$ cat src/rtl/spi_slave_drv.sv
// SPI register-access responder: a header word selects a write or read burst onto a clk_i register port.
// Defining SPI_SLAVE_ERRCNT_EN adds the saturating frame-error counter on err_cnt_o. DUMMY_NUM must be >= 1.
module spi_slave_drv #(
  parameter real TCQ        = 0.1,
  parameter int  PMT_SEL    = 0,
  parameter int  DUMMY_NUM  = 8,
  parameter int  DATA_WIDTH = 32,
  parameter int  ADDR_WIDTH = 16,
  parameter int  CMD_WIDTH  = 8,
  parameter int  SPI_MODE   = 2
) (
  input  logic                  clk_i,
  input  logic                  rst_n_i,
  input  logic                  SPI_CLK,
  input  logic                  SPI_CSN,
  input  logic [SPI_MODE-1:0]   SPI_MOSI,
  output logic [SPI_MODE-1:0]   SPI_MISO,
  output logic                  spi_miso_t_o,
  output logic                  reg_wr_vld_o,
  output logic [ADDR_WIDTH-1:0] reg_wr_addr_o,
  output logic [DATA_WIDTH-1:0] reg_wr_data_o,
  output logic                  reg_rd_req_o,
  output logic [ADDR_WIDTH-1:0] reg_rd_addr_o,
  input  logic                  reg_rd_vld_i,
  input  logic [DATA_WIDTH-1:0] reg_rd_data_i,
  output logic [15:0]           err_cnt_o
);

  localparam int WORD_CYC = DATA_WIDTH / SPI_MODE;
  localparam int BC_W     = (WORD_CYC > 1) ? $clog2(WORD_CYC) : 1;
  localparam int DC_W     = (DUMMY_NUM > 1) ? $clog2(DUMMY_NUM) : 1;
  localparam int RX_W     = DATA_WIDTH - SPI_MODE;
  localparam logic [BC_W-1:0]       BC_LAST   = BC_W'(WORD_CYC - 1);
  localparam logic [DC_W-1:0]       DC_LAST   = DC_W'(DUMMY_NUM - 1);
  localparam logic [ADDR_WIDTH-1:0] ADDR_STEP = ADDR_WIDTH'(4);
  localparam logic [7:0]            PMT_SEL8  = 8'(PMT_SEL);

  typedef enum logic [2:0] {IDLE, HDR, SKIP, WR_DATA, DUMMY, RD_DATA} state_t;

  // TCQ only shaped simulation timing in earlier models; it has no effect on this logic.
  if (TCQ < 0.0) begin : g_tcq_unused
  end

  logic [2:0]          sclk_sync_q, csn_sync_q;
  logic [SPI_MODE-1:0] mosi_s1_q, mosi_s2_q;

  state_t                state_q, state_d;
  logic [BC_W-1:0]       bit_cnt_q, bit_cnt_d;
  logic [DC_W-1:0]       dum_cnt_q, dum_cnt_d;
  logic [4:0]            word_idx_q, word_idx_d, last_idx_q, last_idx_d;
  logic [ADDR_WIDTH-1:0] cur_addr_q, cur_addr_d;
  logic [RX_W-1:0]       rx_sr_q, rx_sr_d;
  logic [DATA_WIDTH-1:0] tx_sr_q, tx_sr_d;
  logic [DATA_WIDTH-1:0] rd_buf_q, rd_buf_d;
  logic                  rd_pend_q, rd_pend_d;
  logic                  wr_vld_q, wr_vld_d, rd_req_q, rd_req_d;
  logic [ADDR_WIDTH-1:0] wr_addr_q, wr_addr_d, rd_addr_q, rd_addr_d;
  logic [DATA_WIDTH-1:0] wr_data_q, wr_data_d;
  logic                  miso_t_q, miso_t_d;
  logic [1:0]            settle_q, settle_d;
  logic                  armed_q, armed_d;

  logic                  sclk_rise, sclk_fall, csn_fall, csn_rise;
  logic                  word_done, ld_word, last_word;
  logic [DATA_WIDTH-1:0] rx_next;
  logic [ADDR_WIDTH-1:0] hdr_addr;
  logic [7:0]            hdr_bsel;
  logic [4:0]            hdr_cnt;
  logic                  hdr_wr;

  // Bit 0 is the first sync stage, bit 1 the usable value, bit 2 its previous sample for edge detection.
  always_ff @(posedge clk_i or negedge rst_n_i) begin
    if (!rst_n_i) begin
      sclk_sync_q <= 3'b000;
      csn_sync_q  <= 3'b111;
      mosi_s1_q   <= '0;
      mosi_s2_q   <= '0;
    end else begin
      sclk_sync_q <= {sclk_sync_q[1:0], SPI_CLK};
      csn_sync_q  <= {csn_sync_q[1:0], SPI_CSN};
      mosi_s1_q   <= SPI_MOSI;
      mosi_s2_q   <= mosi_s1_q;
    end
  end

  assign sclk_rise = sclk_sync_q[1] & ~sclk_sync_q[2];
  assign sclk_fall = ~sclk_sync_q[1] & sclk_sync_q[2];
  assign csn_rise  = csn_sync_q[1] & ~csn_sync_q[2];
  assign csn_fall  = armed_q & ~csn_sync_q[1] & csn_sync_q[2];

  assign rx_next   = {rx_sr_q, mosi_s2_q};
  assign hdr_addr  = rx_next[DATA_WIDTH-1 -: ADDR_WIDTH];
  assign hdr_bsel  = rx_next[CMD_WIDTH +: 8];
  assign hdr_wr    = rx_next[CMD_WIDTH-1];
  assign hdr_cnt   = rx_next[4:0];
  assign last_word = (word_idx_q == last_idx_q);
  assign word_done = sclk_rise && (bit_cnt_q == BC_LAST) &&
                     (state_q == HDR || state_q == WR_DATA || state_q == RD_DATA);
  assign ld_word   = (state_q == RD_DATA) && sclk_fall && (bit_cnt_q == '0);

  // The preset CSN=1 needs two clocks to flush; a frame only starts after CSN is genuinely seen high.
  always_comb begin
    settle_d = (settle_q == 2'd2) ? settle_q : settle_q + 2'd1;
    armed_d  = armed_q | ((settle_q == 2'd2) & csn_sync_q[1]);
  end

  always_comb begin
    state_d    = state_q;
    bit_cnt_d  = bit_cnt_q;
    dum_cnt_d  = dum_cnt_q;
    word_idx_d = word_idx_q;
    last_idx_d = last_idx_q;
    cur_addr_d = cur_addr_q;
    rx_sr_d    = rx_sr_q;
    tx_sr_d    = tx_sr_q;
    rd_buf_d   = rd_buf_q;
    rd_pend_d  = rd_pend_q;
    wr_vld_d   = 1'b0;
    wr_addr_d  = wr_addr_q;
    wr_data_d  = wr_data_q;
    rd_req_d   = 1'b0;
    rd_addr_d  = rd_addr_q;

    if (sclk_rise && (state_q == HDR || state_q == WR_DATA || state_q == RD_DATA)) begin
      bit_cnt_d = (bit_cnt_q == BC_LAST) ? '0 : bit_cnt_q + 1'b1;
      rx_sr_d   = rx_next[RX_W-1:0];
    end

    unique case (state_q)
      IDLE: begin
        if (csn_fall) begin
          state_d   = HDR;
          bit_cnt_d = '0;
        end
      end
      HDR: begin
        if (word_done) begin
          word_idx_d = '0;
          last_idx_d = hdr_cnt;
          if (hdr_bsel != PMT_SEL8) begin
            state_d = SKIP;
          end else if (hdr_wr) begin
            state_d    = WR_DATA;
            cur_addr_d = hdr_addr;
          end else begin
            state_d    = DUMMY;
            dum_cnt_d  = '0;
            rd_req_d   = 1'b1;
            rd_addr_d  = hdr_addr;
            cur_addr_d = hdr_addr + ADDR_STEP;
          end
        end
      end
      WR_DATA: begin
        if (word_done) begin
          wr_vld_d   = 1'b1;
          wr_addr_d  = cur_addr_q;
          wr_data_d  = rx_next;
          cur_addr_d = cur_addr_q + ADDR_STEP;
          word_idx_d = word_idx_q + 1'b1;
          if (last_word) state_d = SKIP;
        end
      end
      DUMMY: begin
        if (sclk_rise) begin
          dum_cnt_d = dum_cnt_q + 1'b1;
          if (dum_cnt_q == DC_LAST) begin
            state_d   = RD_DATA;
            bit_cnt_d = '0;
          end
        end
      end
      RD_DATA: begin
        // The falling edge opening each word loads fresh data and prefetches the next address.
        if (ld_word) begin
          tx_sr_d   = rd_pend_q ? rd_buf_q : '0;
          rd_pend_d = 1'b0;
          if (!last_word) begin
            rd_req_d   = 1'b1;
            rd_addr_d  = cur_addr_q;
            cur_addr_d = cur_addr_q + ADDR_STEP;
          end
        end else if (sclk_fall) begin
          tx_sr_d = tx_sr_q << SPI_MODE;
        end
        if (word_done) begin
          word_idx_d = word_idx_q + 1'b1;
          if (last_word) state_d = SKIP;
        end
      end
      default: ;
    endcase

    if (reg_rd_vld_i) begin
      rd_buf_d  = reg_rd_data_i;
      rd_pend_d = 1'b1;
    end
    if (csn_rise) state_d = IDLE;
    if (state_d != DUMMY && state_d != RD_DATA) tx_sr_d = '0;
    if (state_d == IDLE) begin
      rd_pend_d = 1'b0;
      bit_cnt_d = '0;
    end
    miso_t_d = !(state_d == DUMMY || state_d == RD_DATA);
  end

  always_ff @(posedge clk_i or negedge rst_n_i) begin
    if (!rst_n_i) begin
      state_q    <= IDLE;
      bit_cnt_q  <= '0;
      dum_cnt_q  <= '0;
      word_idx_q <= '0;
      last_idx_q <= '0;
      cur_addr_q <= '0;
      rx_sr_q    <= '0;
      tx_sr_q    <= '0;
      rd_buf_q   <= '0;
      rd_pend_q  <= 1'b0;
      wr_vld_q   <= 1'b0;
      wr_addr_q  <= '0;
      wr_data_q  <= '0;
      rd_req_q   <= 1'b0;
      rd_addr_q  <= '0;
      miso_t_q   <= 1'b1;
      settle_q   <= '0;
      armed_q    <= 1'b0;
    end else begin
      state_q    <= state_d;
      bit_cnt_q  <= bit_cnt_d;
      dum_cnt_q  <= dum_cnt_d;
      word_idx_q <= word_idx_d;
      last_idx_q <= last_idx_d;
      cur_addr_q <= cur_addr_d;
      rx_sr_q    <= rx_sr_d;
      tx_sr_q    <= tx_sr_d;
      rd_buf_q   <= rd_buf_d;
      rd_pend_q  <= rd_pend_d;
      wr_vld_q   <= wr_vld_d;
      wr_addr_q  <= wr_addr_d;
      wr_data_q  <= wr_data_d;
      rd_req_q   <= rd_req_d;
      rd_addr_q  <= rd_addr_d;
      miso_t_q   <= miso_t_d;
      settle_q   <= settle_d;
      armed_q    <= armed_d;
    end
  end

  assign SPI_MISO      = tx_sr_q[DATA_WIDTH-1 -: SPI_MODE];
  assign spi_miso_t_o  = miso_t_q;
  assign reg_wr_vld_o  = wr_vld_q;
  assign reg_wr_addr_o = wr_addr_q;
  assign reg_wr_data_o = wr_data_q;
  assign reg_rd_req_o  = rd_req_q;
  assign reg_rd_addr_o = rd_addr_q;

`ifdef SPI_SLAVE_ERRCNT_EN
  logic [15:0] err_cnt_q, err_cnt_d;
  logic [16:0] err_sum;
  logic        abort_evt, tmo_evt, frame_end;

  // A word that completes the whole burst on the same edge as CSN rise is a clean end, not an abort.
  assign frame_end = word_done && last_word && (state_q == WR_DATA || state_q == RD_DATA);
  assign abort_evt = csn_rise && !frame_end &&
                     (state_q == HDR || state_q == WR_DATA || state_q == DUMMY || state_q == RD_DATA);
  assign tmo_evt   = ld_word && !rd_pend_q;

  always_comb begin
    err_sum   = {1'b0, err_cnt_q} + 17'(abort_evt) + 17'(tmo_evt);
    err_cnt_d = err_sum[16] ? 16'hFFFF : err_sum[15:0];
  end

  always_ff @(posedge clk_i or negedge rst_n_i) begin
    if (!rst_n_i) err_cnt_q <= '0;
    else          err_cnt_q <= err_cnt_d;
  end

  assign err_cnt_o = err_cnt_q;
`else
  assign err_cnt_o = '0;
`endif

endmodule

$ cat config.mk
export PLATFORM = asap7
export DESIGN_NAME = spi_slave_drv
export DESIGN_NICKNAME = d
export VERILOG_FILES = /design/src/rtl/spi_slave_drv.sv
export SDC_FILE = /design/constraint.sdc
export NUM_CORES = 1
export LEC_CHECK = 0
export BUFFER_PORTS_ARGS = -buffer_cell BUFx4_ASAP7_75t_R
export CAP_MARGIN = 10
export CORE_ASPECT_RATIO = 1.5
export CORE_MARGIN = 1
export CORE_UTILIZATION = 33
export CORNER = BC
export CTS_CLUSTER_DIAMETER = 25
export DETAILED_ROUTE_END_ITERATION = 10
export GPL_ROUTABILITY_DRIVEN = 1
export PLACE_DENSITY = 0.52
export RECOVER_POWER = 100
export SLEW_MARGIN = 25
export SYNTH_ARGS = -nofsm -noshare
export SYNTH_HDL_FRONTEND = slang
export SYNTH_SLANG_ARGS = --single-unit
$ cat constraint.sdc
# times in ps, capacitances in fF
create_clock -name clk_i -period 420 [get_ports clk_i]
set_input_delay 0 -clock clk_i [delete_from_list [all_inputs] [get_ports clk_i]]
set_output_delay 0 -clock clk_i [all_outputs]
set_load 2 [all_outputs]
=== Word level (Yosys, flattened, before mapping) ===
Index checks and enable logic that the tools add are counted.
Widths: inputs -> output; s select.

* Register bits: 211
* Memories kept: 0
* Memory bits (read-only): 0
* Latch bits: 0
* RAM bits: 0
* Output and inout port bits: 85
* Bits of input ports: 39

* Mux-type cells: 55
* Add/subtract/negate cells: 6
* Shift operators: 0
* Multiply operators: 0
* $lt $le $gt $ge: 0
* Div/mod/pow operators: 0
* Reductions and logical operators: 31
* Bitwise gates (word level): 11
* Equal/unequal tests: 20

{| class="wikitable"
|+ Operators with widths
! operator !! count
|-
| $mux 16 || 11
|-
| $mux 32 || 5
|-
| $pmux 16 s3 || 1
|-
| $mux 3 || 13
|-
| $add 16x3->16 const B || 2
|-
| $pmux 16 s2 || 1
|-
| $mux 4 || 6
|-
| $eq 3x3->1 const B || 5
|-
| $ne 2x2->1 const B || 7
|-
| $pmux 3 s4 || 1
|-
| $reduce_and 6->1 || 2
|-
| $reduce_bool 3->1 || 4
|-
| $mux 1 || 11
|-
| $mux 5 || 2
|-
| $pmux 5 s2 || 1
|-
| $pmux 4 s2 || 1
|-
| $reduce_and 2->1 || 4
|-
| $reduce_bool 2->1 || 4
|-
| $reduce_bool 8->1 || 1
|-
| $and 1x1->1 || 6
|-
| $logic_and 1x1->1 || 6
|-
| $logic_not 3->1 || 2
|-
| $ne 3x3->1 const B || 2
|-
| $pmux 3 s2 || 1
|-
| 19 further kinds || 24
|}

=== Logic depth before layout (Yosys ltp) ===
Gate-level depths: netlist of run 1.

* Word-level depth: 11
* Gate-level depth with buffers: 10
* Depth with buffers taken out: 7

=== Worst setup path after synthesis of run 1 ===
No wires, ideal clock.

* Kind: register -> register
* Start point: register bit_cnt_q[0]
* End point: register cur_addr_q[6]
* Data required time: 404.7 ps
* Stages on the path, launching flop included: 9
* Buffers on the path: 2
* Data arrival time: 231.3 ps
* Setup slack: 173.5 ps
* Cells stage by stage: DFFASRHQNx1 OR3x1 OR4x1 AO21x1 OR4x1 BUFx2 BUFx3 AO21x1 AOI21x1

* Cells in the longest elaborated chain, start to end: 5

{| class="wikitable"
|+ RTL lines
! element !! RTL line !! source
|-
| start: declaration || 48 || <nowiki>logic [BC_W-1:0] bit_cnt_q, bit_cnt_d;</nowiki>
|-
| start signal: assignment || 229 || <nowiki>bit_cnt_q <= bit_cnt_d;</nowiki>
|-
| $eq 4x4->1 || 97 || <nowiki>assign word_done = sclk_rise && (bit_cnt_q == BC_LAST) &&</nowiki>
|-
| $logic_and 1x1->1 (2 in series) || 97 ||
|-
| $ne 2x2->1 (no source line) || -- ||
|-
| $reduce_and 6->1 (no source line) (*) || -- ||
|-
| end signal: assignment || 233 || <nowiki>cur_addr_q <= cur_addr_d;</nowiki>
|-
| end: declaration || 51 || <nowiki>logic [ADDR_WIDTH-1:0] cur_addr_q, cur_addr_d;</nowiki>
|}

Mark *: on every way between the ends. The rest lies on a longest branch, timed or not.
A chain may end at the register's enable or synchronous reset.

=== Worst setup path after layout of run 1 ===
* Start point: register bit_cnt_q[1]
* End point: register wr_data_q[4] (netlist: reg_wr_data_o[4])

* Cells in the longest elaborated chain, start to end: 4

{| class="wikitable"
|+ RTL lines
! element !! RTL line !! source
|-
| $eq 4x4->1 || 97 ||
|-
| $logic_and 1x1->1 (2 in series) || 97 ||
|-
| $reduce_and 2->1 (no source line) || -- ||
|-
| end signal: assignment || 240 || <nowiki>wr_data_q <= wr_data_d;</nowiki>
|-
| end: declaration || 58 || <nowiki>logic [DATA_WIDTH-1:0] wr_data_q, wr_data_d;</nowiki>
|}

Every way passes these cells.

==> impl_table.tex, run 1 <==
\begin{tabular}{lr}
\hline
Metric & Value \\
\hline
\multicolumn{2}{l}{\textbf{Status}} \\
Run status & finished, violations left \\
Violations in the final reports & capacitance limit, slew limit \\
\multicolumn{2}{l}{\textbf{Setup path}} \\
Reg2Reg Depth & 5 \\
Critical path capture point type & flip-flop \\
Critical path peak fanout & 70 \\
Worst Path Arrival & 424 ps \\
Crit. path cell count & 5 \\
Critical path cell sequence & NOR2x1 -> AND4x1 -> AND2x2 -> BUFx2 -> OA21x2 \\
CP startpoint kind & flip-flop \\
Data required time at the worst endpoint & 466 ps \\
Combined buffer and inverter count along the critical path & 1 \\
Kind of critical path & flip-flop to flip-flop \\
CP peak stage delay & 85 ps \\
Delay-heaviest family, CP & simple AND/OR/NAND/NOR gates \\
Standard cell with the maximum stage delay on the critical path & BUFx2\_ASAP7\_75t\_R \\
\multicolumn{2}{l}{\textbf{Yosys}} \\
Adder and majority cell fraction of the synthesized area & 0 \\
Ys async rst share & 1.00 \\
Top\_reg\_cell synth & DFFASRHQNx1\_ASAP7\_75t\_R \\
Dominant combinational cell family by area after synthesis & compound AO/OA/AOI/OAI gates \\
Sequential fraction of the synthesis area & 0.517 \\
Mean instance size in the synthesized netlist & 0.153 um\^{}2 \\
Post-Synthesis Cells & 1014 \\
Post-Syn Area & 155 um\^{}2 \\
Synthesis warning total & 1 \\
Parity-gate share of the synthesized area counting xor and xnor cells & 0.0155 \\
Ranking of synthesized cells by instance count & DFFASRHQNx1\_ASAP7\_75t\_R, INVx1\_ASAP7\_75t\_R, BUFx2\_ASAP7\_75t\_R, OA21x2\_ASAP7\_75t\_R, NAND2x1\_ASAP7\_75t\_R \\
Share of the synthesized area in compound gates (AO/OA/AOI/OAI) & 0.217 \\
Area share of the leading cell type in the synthesized netlist & 0.517 \\
Dominant cell type by area after synthesis & DFFASRHQNx1\_ASAP7\_75t\_R \\
Simple-gate portion of the synthesized area & 0.174 \\
Cell with the most instances after synthesis & DFFASRHQNx1\_ASAP7\_75t\_R \\
Cells taking the most area after synthesis & DFFASRHQNx1\_ASAP7\_75t\_R, OA21x2\_ASAP7\_75t\_R, BUFx2\_ASAP7\_75t\_R, NAND2x1\_ASAP7\_75t\_R, OR3x1\_ASAP7\_75t\_R \\
Synthesized flop and latch total & 211 \\
Distinct cells, synth & 38 \\
\multicolumn{2}{l}{\textbf{Drt}} \\
Average vias per placed instance & 6.63 \\
TritonRoute pass-1 iters & 4 \\
Remaining number of nets flagged by the antenna check after routing & 0 \\
Count of unresolved DRC violations after routing & 0 \\
1st-iter DRT viols & 254 \\
Routed length per placed instance & 2.12 um \\
Via count & 10900 \\
Routed Wire Length & 3490 um \\
\multicolumn{2}{l}{\textbf{Global routing}} \\
Total Routing Usage GR & 0.0740 \\
Total gr overflow & 0 \\
Pin count of the biggest net entering global routing & 117 \\
Wire length of the first global-routing pass & 5490 um \\
Vias in the first global route & 10200 \\
\multicolumn{2}{l}{\textbf{Pwr}} \\
Largest voltage drop on the vdd net & 3.75 mV \\
Power share of the clock group & 0.315 \\
Ratio of total power to cell area & 9730 nW/um\^{}2 \\
Cell Int Power & 1.22 mW \\
Net Sw Frac & 0.346 \\
P\_sw & 647 uW \\
Combinational cell fraction of total power & 0.242 \\
Leakage power & 94.2 nW \\
Relative contribution of sequential cells to total power & 0.443 \\
\multicolumn{2}{l}{\textbf{Floorplan}} \\
Core ar. & 461 um\^{}2 \\
Die Wd & 19.7 um \\
Die Area & 561 um\^{}2 \\
Height of the chip & 28.5 um \\
Top-level I/O count & 124 \\
Initial core utilization & 0.336 \\
Floorplan row count & 97 \\
\multicolumn{2}{l}{\textbf{Timing}} \\
Fin. max-slew vios & 95 \\
Aggregate negative setup slack & 0 ps \\
Headroom to the max-slew limit & -0.413 \\
Upper clock frequency limit & 2640 MHz \\
Worst clock skew on the final layout & 6.25 ps \\
Post-route minimum period & 378 ps \\
Final hold vios & 0 \\
Actual transition at the worst max-transition pin & 452 ps \\
Setup violators final & 0 \\
Period utilization & 0.900 \\
Setup repair after global routing missed its margin & false \\
\multicolumn{2}{l}{\textbf{Clock network}} \\
CTS root buf & BUFx8\_ASAP7\_75t\_R \\
Clock latency of the later-clocked register in the worst-skew pair & 62 ps \\
Post-CTS setup repair buffer count & 0 \\
Hold-fix buffers at CTS & 169 \\
Maximum clock insertion buffer count & 3 \\
Number of buffers added by the clock tree synthesis step & 13 \\
Resize count post-CTS & 0 \\
Clock net sink count & 211 \\
Clock Pin Slew Worst Setup and Hold Paths & 15 ps \\
H-tree depth reported by CTS & 1 \\
Clock tree from TritonCTS & built \\
\multicolumn{2}{l}{\textbf{Finish}} \\
Count of non-filler cells in the finished layout & 1644 \\
Count of fill cells added during filler insertion & 2247 \\
Total area of multi-input combinational cells & 62.9 um\^{}2 \\
Area delta synth->final & 24.1\% \\
Antenna diode count & 0 \\
Final-stage net count & 1483 \\
Area of all sequential standard cells & 80.0 um\^{}2 \\
Share of final-layout standard cells stronger than drive strength 1 & 0.334 \\
\multicolumn{2}{l}{\textbf{Worst hold path}} \\
Hold crit path type & primary input to flip-flop \\
Cells on Worst Hold Path & 6 \\
\multicolumn{2}{l}{\textbf{Job}} \\
Maximum Capacitance Violations & 1 \\
\multicolumn{2}{l}{\textbf{Placement}} \\
Port Buffers & 107 \\
Gp weighted congestion & 0.529 \\
Dpl cells & 1453 \\
Detailed placer's ending HPWL & 2250 um \\
\hline
\end{tabular}
power groups by stage:
stage / clock [mW] / combinational (mW) / sequential [mW]
global route: 0.620 / 0.475 / 0.839
floorplan: 0 / 0.439 / 0.751
CTS: 0.600 / 0.450 / 0.830
global placement: 0 / 0.409 / 0.844
detailed placement: 0 / 0.410 / 0.842
finish: 0.588 / 0.452 / 0.829
per-layer routing:
metal	routed length, um	vias up	global-route usage
M7	0	-	0
M6	0	0	0
M5	57	0	0.0122
M4	256	55	0.0180
M3	1760	467	0.154
M2	1410	6310	0.176
M1	-	4062	-
metrics by stage:
step	instance area, um^2	setup WS, ps	util	power (mW)	hold WS (ps)
2_1_floorplan	165	173	-	1.19	-25.8
3_5_place_dp	175	81.7	0.380	1.25	0.337
5_1_grt	192	34.4	0.416	1.93	0.907
4_1_cts	192	77.0	0.417	1.88	0.0623
6_report	192	41.9	0.416	1.87	3.48
3_3_place_gp	175	90.4	0.380	1.25	0.625
layout by cell type, fill, tap and decap left out, types with 3 or more instances in the layout:
master,instances
AO22x1_ASAP7_75t_R,6
DFFASRHQNx1_ASAP7_75t_R,211
NAND2x1_ASAP7_75t_R,73
AOI211x1_ASAP7_75t_R,31
OA31x2_ASAP7_75t_R,4
AND5x1_ASAP7_75t_R,3
NOR2x1_ASAP7_75t_R,44
AND4x1_ASAP7_75t_R,5
OR5x1_ASAP7_75t_R,6
XNOR2x2_ASAP7_75t_R,6
OAI21x1_ASAP7_75t_R,15
TIEHIx1_ASAP7_75t_R,211
OA21x2_ASAP7_75t_R,74
TIELOx1_ASAP7_75t_R,16
AND2x2_ASAP7_75t_R,22
OR4x1_ASAP7_75t_R,13
BUFx16f_ASAP7_75t_R,10
OR2x2_ASAP7_75t_R,11
BUFx3_ASAP7_75t_R,4
AND4x2_ASAP7_75t_R,3
OAI22x1_ASAP7_75t_R,6
BUFx2_ASAP7_75t_R,178
INVx1_ASAP7_75t_R,102
AND3x1_ASAP7_75t_R,44
XOR2x2_ASAP7_75t_R,9
BUFx8_ASAP7_75t_R,6
OR3x1_ASAP7_75t_R,69
AO21x1_ASAP7_75t_R,63
AO32x1_ASAP7_75t_R,4
BUFx4_ASAP7_75t_R,106
OA211x2_ASAP7_75t_R,44
AOI21x1_ASAP7_75t_R,36
worst paths after layout:
path                                   from                to  slack, ps
min in group asynchronous           rst_n_i      rd_buf_q[13]          8
setup / recovery               bit_cnt_q[1]  reg_wr_data_o[4]         42
setup reg to reg               bit_cnt_q[1]  reg_wr_data_o[4]         42
hold / removal             reg_rd_data_i[9]       rd_buf_q[9]          3
max in group asynchronous           rst_n_i     csn_sync_q[1]        171
hold reg to reg                mosi_s1_q[0]      mosi_s2_q[0]         31
state kept, by name, summed over array words and instances, names as in the netlist, 3 cells and up:
signal and flops:
cur_addr_q 16, rd_buf_q 32, csn_sync_q 3, bit_cnt_q 4, rx_sr_q 30, state_q 3, reg_rd_addr_o 16, reg_wr_data_o 32
word_idx_q 5, last_idx_q 5, tx_sr_q 32, dum_cnt_q 3, sclk_sync_q 3, reg_wr_addr_o 16
kinds of logic (layout without fill, tap and decap cells):
family,count (synthesis),count (layout)
buffers and inverters,199,410
XOR/XNOR,15,15
AND/OR/NAND/NOR,298,298
other,2,227
flip-flops,211,211
AO/OA/AOI/OAI,289,289
worst min-delay path: cells and delay by family:
kind                   cells  cell delay [ps]
AOI/OAI and AO/OA          1               13
buffers and inverters      5               64
layout make-up:
class / instances / share of cell area
Clock buffer: 19 / 0.0250
Tie cell: 227 / 0.0517
Sequential cell: 211 / 0.417
Inverter: 102 / 0.0232
Multi-Input combinational cell: 602 / 0.328
Tap cell: 194 / 0.0295
Clock inverter: 2 / 0.000911
Timing Repair Buffer: 287 / 0.125
No activity file was read; power rests on OpenSTA's default activity.
==> inputs of run 2 (changes only) <==
==> constraint.sdc (replaced) <==
# times in ps, capacitances in fF
create_clock -name clk_i -period 400 [get_ports clk_i]
set_input_delay 0 -clock clk_i [delete_from_list [all_inputs] [get_ports clk_i]]
set_output_delay 0 -clock clk_i [all_outputs]
set_load 2 [all_outputs]
==> run 2 against run 1 <==
Against the previous run: the flow now finishes without violations; sequential cell count unchanged; count of clock-buffer cells in the layout grew 1; sequential share of layout area down 0.45 points; fmax increased by 5.5%; worst hold slack lost 3.4 ps; die area unchanged; first-iteration DRC count grew 14%; register-to-register slack hardly changed; critical endpoint is now tx_sr_q[26].
==> impl_table.tex, run 2 (same netlist as run 1, synthesis figures left out) <==
\begin{tabular}{lr}
\hline
Metric & Value \\
\hline
\multicolumn{2}{l}{\textbf{Status}} \\
Run status & finished, final reports clean \\
\multicolumn{2}{l}{\textbf{Clock network}} \\
Resize count post-CTS & 0 (unchanged) \\
Clock net sink count & 211 (unchanged) \\
Number of buffers added by the clock tree synthesis step & 13 (unchanged) \\
Clock tree from TritonCTS & built \\
Hold-fix buffers at CTS & 184 (+8.9\%) \\
Maximum clock insertion buffer count & 3 (unchanged) \\
Clock latency of the later-clocked register in the worst-skew pair & 66 ps (+4 ps) \\
Clock Pin Slew Worst Setup and Hold Paths & 20 ps (+6 ps) \\
CTS root buf & BUFx8\_ASAP7\_75t\_R \\
Post-CTS setup repair buffer count & 0 (unchanged) \\
H-tree depth reported by CTS & 1 (unchanged) \\
\multicolumn{2}{l}{\textbf{Worst hold path}} \\
Cells on Worst Hold Path & 3 (-3) \\
Capture endpoint of the worst hold path & rd\_pend\_q \\
Start point of the worst hold path & reg\_rd\_vld\_i \\
Hold crit path type & primary input to flip-flop \\
\multicolumn{2}{l}{\textbf{Timing}} \\
Setup repair after global routing missed its margin & false \\
Post-route minimum period & 358 ps (-19.8 ps) \\
Final hold vios & 0 (unchanged) \\
Actual transition at the worst max-transition pin & 174 ps (-278 ps) \\
Period utilization & 0.896 (-0.00454) \\
Upper clock frequency limit & 2790 MHz (+5.5\%) \\
Fin. max-slew vios & 0 (-100\%) \\
WHS & 0.0508 ps (-3.43 ps) \\
Worst clock skew on the final layout & 9.43 ps (+3.18 ps) \\
Setup ws final & 41.7 ps (-0.178 ps) \\
Setup violators final & 0 (unchanged) \\
Headroom to the max-slew limit & 0.455 (+0.868) \\
Aggregate negative setup slack & 0 ps (unchanged) \\
\multicolumn{2}{l}{\textbf{Drt}} \\
Count of unresolved DRC violations after routing & 0 (unchanged) \\
Average vias per placed instance & 6.63 (about the same) \\
Routed Wire Length & 3570 um (+2.5\%) \\
Remaining number of nets flagged by the antenna check after routing & 0 (unchanged) \\
Routed length per placed instance & 2.14 um (+0.96\%) \\
Via count & 11100 (+1.6\%) \\
1st-iter DRT viols & 289 (+14\%) \\
TritonRoute pass-1 iters & 4 (unchanged) \\
\multicolumn{2}{l}{\textbf{Job}} \\
Maximum Capacitance Violations & 0 (-1) \\
\multicolumn{2}{l}{\textbf{Floorplan}} \\
Initial core utilization & 0.336 (unchanged) \\
Core ar. & 461 um\^{}2 (unchanged) \\
Die Area & 561 um\^{}2 (unchanged) \\
Die Wd & 19.7 um (unchanged) \\
Height of the chip & 28.5 um (unchanged) \\
Floorplan row count & 97 (unchanged) \\
Top-level I/O count & 124 (unchanged) \\
\multicolumn{2}{l}{\textbf{Setup path}} \\
Critical path capture point type & flip-flop \\
Reg2Reg Depth & 7 (+2) \\
Worst Path Arrival & 405 ps (-19 ps) \\
Critical R2R Capture & tx\_sr\_q[26] \\
FF-to-FF Start & state\_q[0] \\
Flop-to-flop setup slack & 42 ps (about the same) \\
Kind of critical path & flip-flop to flip-flop \\
CP startpoint kind & flip-flop \\
Data required time at the worst endpoint & 447 ps (-19 ps) \\
Critical path peak fanout & 17 (-76\%) \\
\multicolumn{2}{l}{\textbf{Pwr}} \\
Leakage power & 95.7 nW (+1.7\%) \\
Ratio of total power to cell area & 10300 nW/um\^{}2 (+5.4\%) \\
Largest voltage drop on the vdd net & 3.46 mV (-7.7\%) \\
\multicolumn{2}{l}{\textbf{Finish}} \\
Final-stage net count & 1507 (+1.6\%) \\
Area delta synth->final & 25.4\% \\
Commonest non-fill, non-tap cells in the layout & DFFASRHQNx1\_ASAP7\_75t\_R, TIEHIx1\_ASAP7\_75t\_R, BUFx2\_ASAP7\_75t\_R, BUFx4\_ASAP7\_75t\_R, INVx1\_ASAP7\_75t\_R \\
Share of final-layout standard cells stronger than drive strength 1 & 0.345 (+0.0113) \\
Count of fill cells added during filler insertion & 2273 (+1.2\%) \\
Utilization after layout & 0.421 (+0.00455) \\
Antenna diode count & 0 (unchanged) \\
Count of non-filler cells in the finished layout & 1669 (+1.5\%) \\
\multicolumn{2}{l}{\textbf{Placement}} \\
Port Buffers & 107 (unchanged) \\
Detailed placer's ending HPWL & 2320 um (+3.2\%) \\
Dpl cells & 1461 (+0.55\%) \\
Gp weighted congestion & 0.530 (+0.13\%) \\
Post-Place Setup Slack & 61.1 ps (-20.7 ps) \\
\multicolumn{2}{l}{\textbf{Global routing}} \\
Pin count of the biggest net entering global routing & 67 (-43\%) \\
Total Routing Usage GR & 0.0761 (+0.00209) \\
Vias in the first global route & 10400 (+2.0\%) \\
Total gr overflow & 0 (unchanged) \\
Wire length of the first global-routing pass & 5610 um (+2.2\%) \\
\hline
\end{tabular}
-- run 2: how the worst max path moves through the flow --
stage                  endpoint         start  depth (start not counted)
4_1_cts        reg_rd_addr_o[9]    state_q[0]                          7
3_5_place_dp   reg_rd_addr_o[4]    state_q[0]                          7
2_1_floorplan     cur_addr_q[6]  bit_cnt_q[0]                          8
5_1_grt             tx_sr_q[24]    state_q[0]                          7
3_3_place_gp   reg_rd_addr_o[4]    state_q[0]                          7
6_report            tx_sr_q[26]    state_q[0]                          7
-- run 2: worst max-delay path, stage by stage, from the launching register on --
cell and delay [ps]:
DFFASRHQNx1_ASAP7_75t_R 64, INVx1_ASAP7_75t_R 33, AND3x1_ASAP7_75t_R 52, AND3x1_ASAP7_75t_R 32, OA31x2_ASAP7_75t_R 28, INVx1_ASAP7_75t_R 48, BUFx2_ASAP7_75t_R 55, AOI211x1_ASAP7_75t_R 18
-- run 2: stage by stage --
| step | cell area, um^2 | power, mW |
|---|---|---|
| floorplan | 165 | 1.25 |
| global placement | 176 | 1.32 |
| detailed placement | 176 | 1.32 |
| CTS | 194 | 2.01 |
| global route | 194 | 2.06 |
| finish | 194 | 1.99 |
-- run 2: power by group --
group,total [mW],switching [mW],internal (mW)
registers,0.868,0.174,0.694
logic,0.479,0.225,0.254
clock network,0.643,0.284,0.358
total,1.99,0.684,1.31
-- run 2: final cells by class --
class / count / area [um^2] / area share
Sequential cell: 211 / 80.0 / 0.412
Clock buffer: 20 / 5.09 / 0.0262
Inverter: 102 / 4.46 / 0.0230
Clock inverter: 2 / 0.219 / 0.00113
Tap cell: 194 / 5.66 / 0.0291
Multi-Input combinational cell: 602 / 62.9 / 0.324
Timing Repair Buffer: 311 / 25.8 / 0.133
Tie cell: 227 / 9.93 / 0.0511
-- run 2: routing by layer --
| metal | routed length (um) | global-route usage | vias to the layer above | share of wire |
|---|---|---|---|---|
| M1 | - | - | 4111 | - |
| M2 | 1410 | 0.177 | 6433 | 0.39 |
| M3 | 1850 | 0.163 | 468 | 0.52 |
| M4 | 251 | 0.0169 | 52 | 0.070 |
| M5 | 56 | 0.0123 | 0 | 0.016 |
| M6 | 0 | 0 | 0 | 0 |
| M7 | 0 | 0 | - | 0 |
==> inputs of run 3 (changes only) <==
--- a/config.mk
+++ b/config.mk
@@ -14,6 +14,7 @@
 export CTS_CLUSTER_DIAMETER = 25
 export DETAILED_ROUTE_END_ITERATION = 10
 export GPL_ROUTABILITY_DRIVEN = 1
+export MAX_ROUTING_LAYER = M5
 export PLACE_DENSITY = 0.52
 export RECOVER_POWER = 100
 export SLEW_MARGIN = 25
==> run 3 against run 2 <==
Against the previous run: combinational power shrank 0.8%; register-to-register slack improved by 4 ps; core utilization is 0.43 points lower; sequential cell count did not move; clock power is 5.0% lower; non-clock buffer count fell by 21; setup slack better by 4.1 ps; die area did not move; highest routed layer unchanged; sequential share of layout area grew 0.42 points; total power is 1.8% lower; first-iteration DRC count is 28% lower; clock skew down 3.8 ps.
==> impl_table.tex, run 3 (same netlist as run 1, synthesis figures left out) <==
\begin{tabular}{lr}
\hline
Metric & Value \\
\hline
\multicolumn{2}{l}{\textbf{Drt}} \\
Remaining number of nets flagged by the antenna check after routing & 0 (unchanged) \\
Routed length per placed instance & 2.17 um (+1.3\%) \\
M3 wire length & 1830 um (-1.3\%) \\
Via count & 10900 (-1.7\%) \\
Routed Wire Length & 3570 um (about the same) \\
Wire length on M4 & 217 um (-14\%) \\
1st-iter DRT viols & 209 (-28\%) \\
Average vias per placed instance & 6.61 (-0.34\%) \\
TritonRoute pass-1 iters & 4 (unchanged) \\
DRT M2 WL & 1460 um (+3.8\%) \\
Count of unresolved DRC violations after routing & 0 (unchanged) \\
\multicolumn{2}{l}{\textbf{Floorplan}} \\
Initial core utilization & 0.336 (unchanged) \\
Die Wd & 19.7 um (unchanged) \\
Top-level I/O count & 124 (unchanged) \\
Core ar. & 461 um\^{}2 (unchanged) \\
Height of the chip & 28.5 um (unchanged) \\
Floorplan row count & 97 (unchanged) \\
Die Area & 561 um\^{}2 (unchanged) \\
\multicolumn{2}{l}{\textbf{Setup path}} \\
CP startpoint kind & flip-flop \\
Critical path capture point type & flip-flop \\
Reg2Reg Depth & 7 (unchanged) \\
Worst Path Arrival & 399 ps (-6 ps) \\
Critical path peak fanout & 17 (unchanged) \\
Kind of critical path & flip-flop to flip-flop \\
FF-to-FF Start & state\_q[0] \\
Flop-to-flop setup slack & 46 ps (+4 ps) \\
Critical R2R Capture & tx\_sr\_q[30] \\
Data required time at the worst endpoint & 445 ps (-2 ps) \\
\multicolumn{2}{l}{\textbf{Clock network}} \\
Clock latency of the later-clocked register in the worst-skew pair & 62 ps (-4 ps) \\
Number of buffers added by the clock tree synthesis step & 13 (unchanged) \\
CTS root buf & BUFx8\_ASAP7\_75t\_R \\
Resize count post-CTS & 0 (unchanged) \\
Clock Pin Slew Worst Setup and Hold Paths & 14 ps (-7 ps) \\
Clock net sink count & 211 (unchanged) \\
Maximum clock insertion buffer count & 3 (unchanged) \\
H-tree depth reported by CTS & 1 (unchanged) \\
Clock tree from TritonCTS & built \\
\multicolumn{2}{l}{\textbf{Pwr}} \\
Combinational cell fraction of total power & 0.243 (+0.002) \\
Ratio of total power to cell area & 10200 nW/um\^{}2 (-0.80\%) \\
Relative contribution of sequential cells to total power & 0.445 (+0.009) \\
P\_sw & 681 uW (-0.38\%) \\
Power share of the clock group & 0.313 (-0.010) \\
Leakage power & 94.4 nW (-1.4\%) \\
Largest voltage drop on the vdd net & 3.65 mV (+5.6\%) \\
Cell Int Power & 1.27 mW (-2.6\%) \\
Net Sw Frac & 0.348 (+0.00501) \\
\multicolumn{2}{l}{\textbf{Timing}} \\
Post-route minimum period & 354 ps (-4.07 ps) \\
Setup ws final & 45.8 ps (+4.07 ps) \\
Setup violators final & 0 (unchanged) \\
Fin. max-slew vios & 0 (unchanged) \\
Aggregate negative setup slack & 0 ps (unchanged) \\
Headroom to the max-slew limit & 0.340 (-0.115) \\
Actual transition at the worst max-transition pin & 211 ps (+36.8 ps) \\
Upper clock frequency limit & 2820 MHz (+1.1\%) \\
Setup repair after global routing missed its margin & false \\
Period utilization & 0.886 (-0.0102) \\
Final hold vios & 0 (unchanged) \\
Worst clock skew on the final layout & 5.65 ps (-3.77 ps) \\
\multicolumn{2}{l}{\textbf{Job}} \\
Maximum Capacitance Violations & 0 (unchanged) \\
\multicolumn{2}{l}{\textbf{Finish}} \\
Utilization after layout & 0.417 (-0.00427) \\
Commonest non-fill, non-tap cells in the layout & DFFASRHQNx1\_ASAP7\_75t\_R, TIEHIx1\_ASAP7\_75t\_R, BUFx2\_ASAP7\_75t\_R, BUFx4\_ASAP7\_75t\_R, INVx1\_ASAP7\_75t\_R \\
Share of final-layout standard cells stronger than drive strength 1 & 0.335 (-0.00992) \\
Area delta synth->final & 24.2\% \\
Final-stage net count & 1486 (-1.4\%) \\
Antenna diode count & 0 (unchanged) \\
\multicolumn{2}{l}{\textbf{Status}} \\
Run status & finished, final reports clean \\
\multicolumn{2}{l}{\textbf{Worst hold path}} \\
Capture endpoint of the worst hold path & rd\_buf\_q[11] \\
Hold crit path type & primary input to flip-flop \\
Cells on Worst Hold Path & 6 (+3) \\
Start point of the worst hold path & reg\_rd\_data\_i[11] \\
\multicolumn{2}{l}{\textbf{Placement}} \\
Port Buffers & 107 (unchanged) \\
Gp weighted congestion & 0.569 (+7.4\%) \\
Detailed placer's ending HPWL & 2310 um (-0.69\%) \\
Post-Place Setup Slack & 63.0 ps (+1.97 ps) \\
\multicolumn{2}{l}{\textbf{Global routing}} \\
Wire length of the first global-routing pass & 5570 um (-0.80\%) \\
Total Routing Usage GR & 0.0988 (+0.0228) \\
Vias in the first global route & 10200 (-2.5\%) \\
Pin count of the biggest net entering global routing & 70 (+4.5\%) \\
Total gr overflow & 0 (unchanged) \\
\hline
\end{tabular}
## run 3: cell types whose count changed in the layout (fill, tap and decap cells not counted)
cell	previous run	this run
INVx8_ASAP7_75t_R	1	0
INVx4_ASAP7_75t_R	0	1
BUFx2_ASAP7_75t_R	201	180
INVx3_ASAP7_75t_R	1	2
BUFx12_ASAP7_75t_R	4	1
BUFx8_ASAP7_75t_R	5	7
BUFx4_ASAP7_75t_R	106	105
## run 3: power groups by stage
stage,Clock [mW],Sequential (mW),Combinational (mW)
2_1_floorplan,0,0.789,0.461
3_3_place_gp,0,0.884,0.432
3_5_place_dp,0,0.883,0.433
4_1_cts,0.626,0.871,0.474
5_1_grt,0.647,0.879,0.500
6_report,0.611,0.869,0.475
## run 3: worst max-delay path by stage
stage / from / end / slack, ps / cells past startpoint
CTS: state_q[0] / reg_rd_addr_o[4] / 60 / 7
global placement: state_q[0] / reg_rd_addr_o[4] / 67 / 7
finish: state_q[0] / tx_sr_q[30] / 46 / 7
global route: state_q[0] / tx_sr_q[21] / 36 / 7
detailed placement: state_q[0] / reg_rd_addr_o[4] / 63 / 7
floorplan: bit_cnt_q[0] / cur_addr_q[6] / 153 / 8
## run 3: repair_timing
item / CTS / global route
endpoints found under the setup margin: 0 / 0
setup buffers: 0 / 0
hold endpoints to repair: 107 / 2
hold buffers: 163 / 2
## run 3: stage by stage
stage | total power [mW] | area [um^2] | instances | hold slack, ps
2_1_floorplan | 1.25 | 165 | 1239 | -25.8
3_3_place_gp | 1.32 | 175 | 1459 | 6.27
3_5_place_dp | 1.32 | 175 | 1459 | 6.33
4_1_cts | 1.97 | 192 | 1643 | 0.0321
5_1_grt | 2.03 | 192 | 1647 | 0.490
6_report | 1.95 | 192 | 1647 | 3.39
## run 3: critical path: stages, from the launching register on
cell                     delay, ps
DFFASRHQNx1_ASAP7_75t_R         63
INVx1_ASAP7_75t_R               32
AND3x1_ASAP7_75t_R              52
AND3x1_ASAP7_75t_R              32
OA31x2_ASAP7_75t_R              28
INVx1_ASAP7_75t_R               48
BUFx2_ASAP7_75t_R               54
AOI211x1_ASAP7_75t_R            18
## run 3: per-layer routing
layer	global-route usage	share of wire
M7	-	0
M6	-	0
M5	0.0119	0.017
M4	0.0144	0.061
M3	0.162	0.51
M2	0.179	0.41
## run 3: area by class of cell
cell class	count	area, um^2
Inverter	102	4.46
Sequential cell	211	80.0
Clock inverter	3	0.233
Tap cell	194	5.66
Multi-Input combinational cell	602	62.9
Fill cell	2288	269
Tie cell	227	9.93
Clock buffer	18	4.67
Timing Repair Buffer	290	24.3
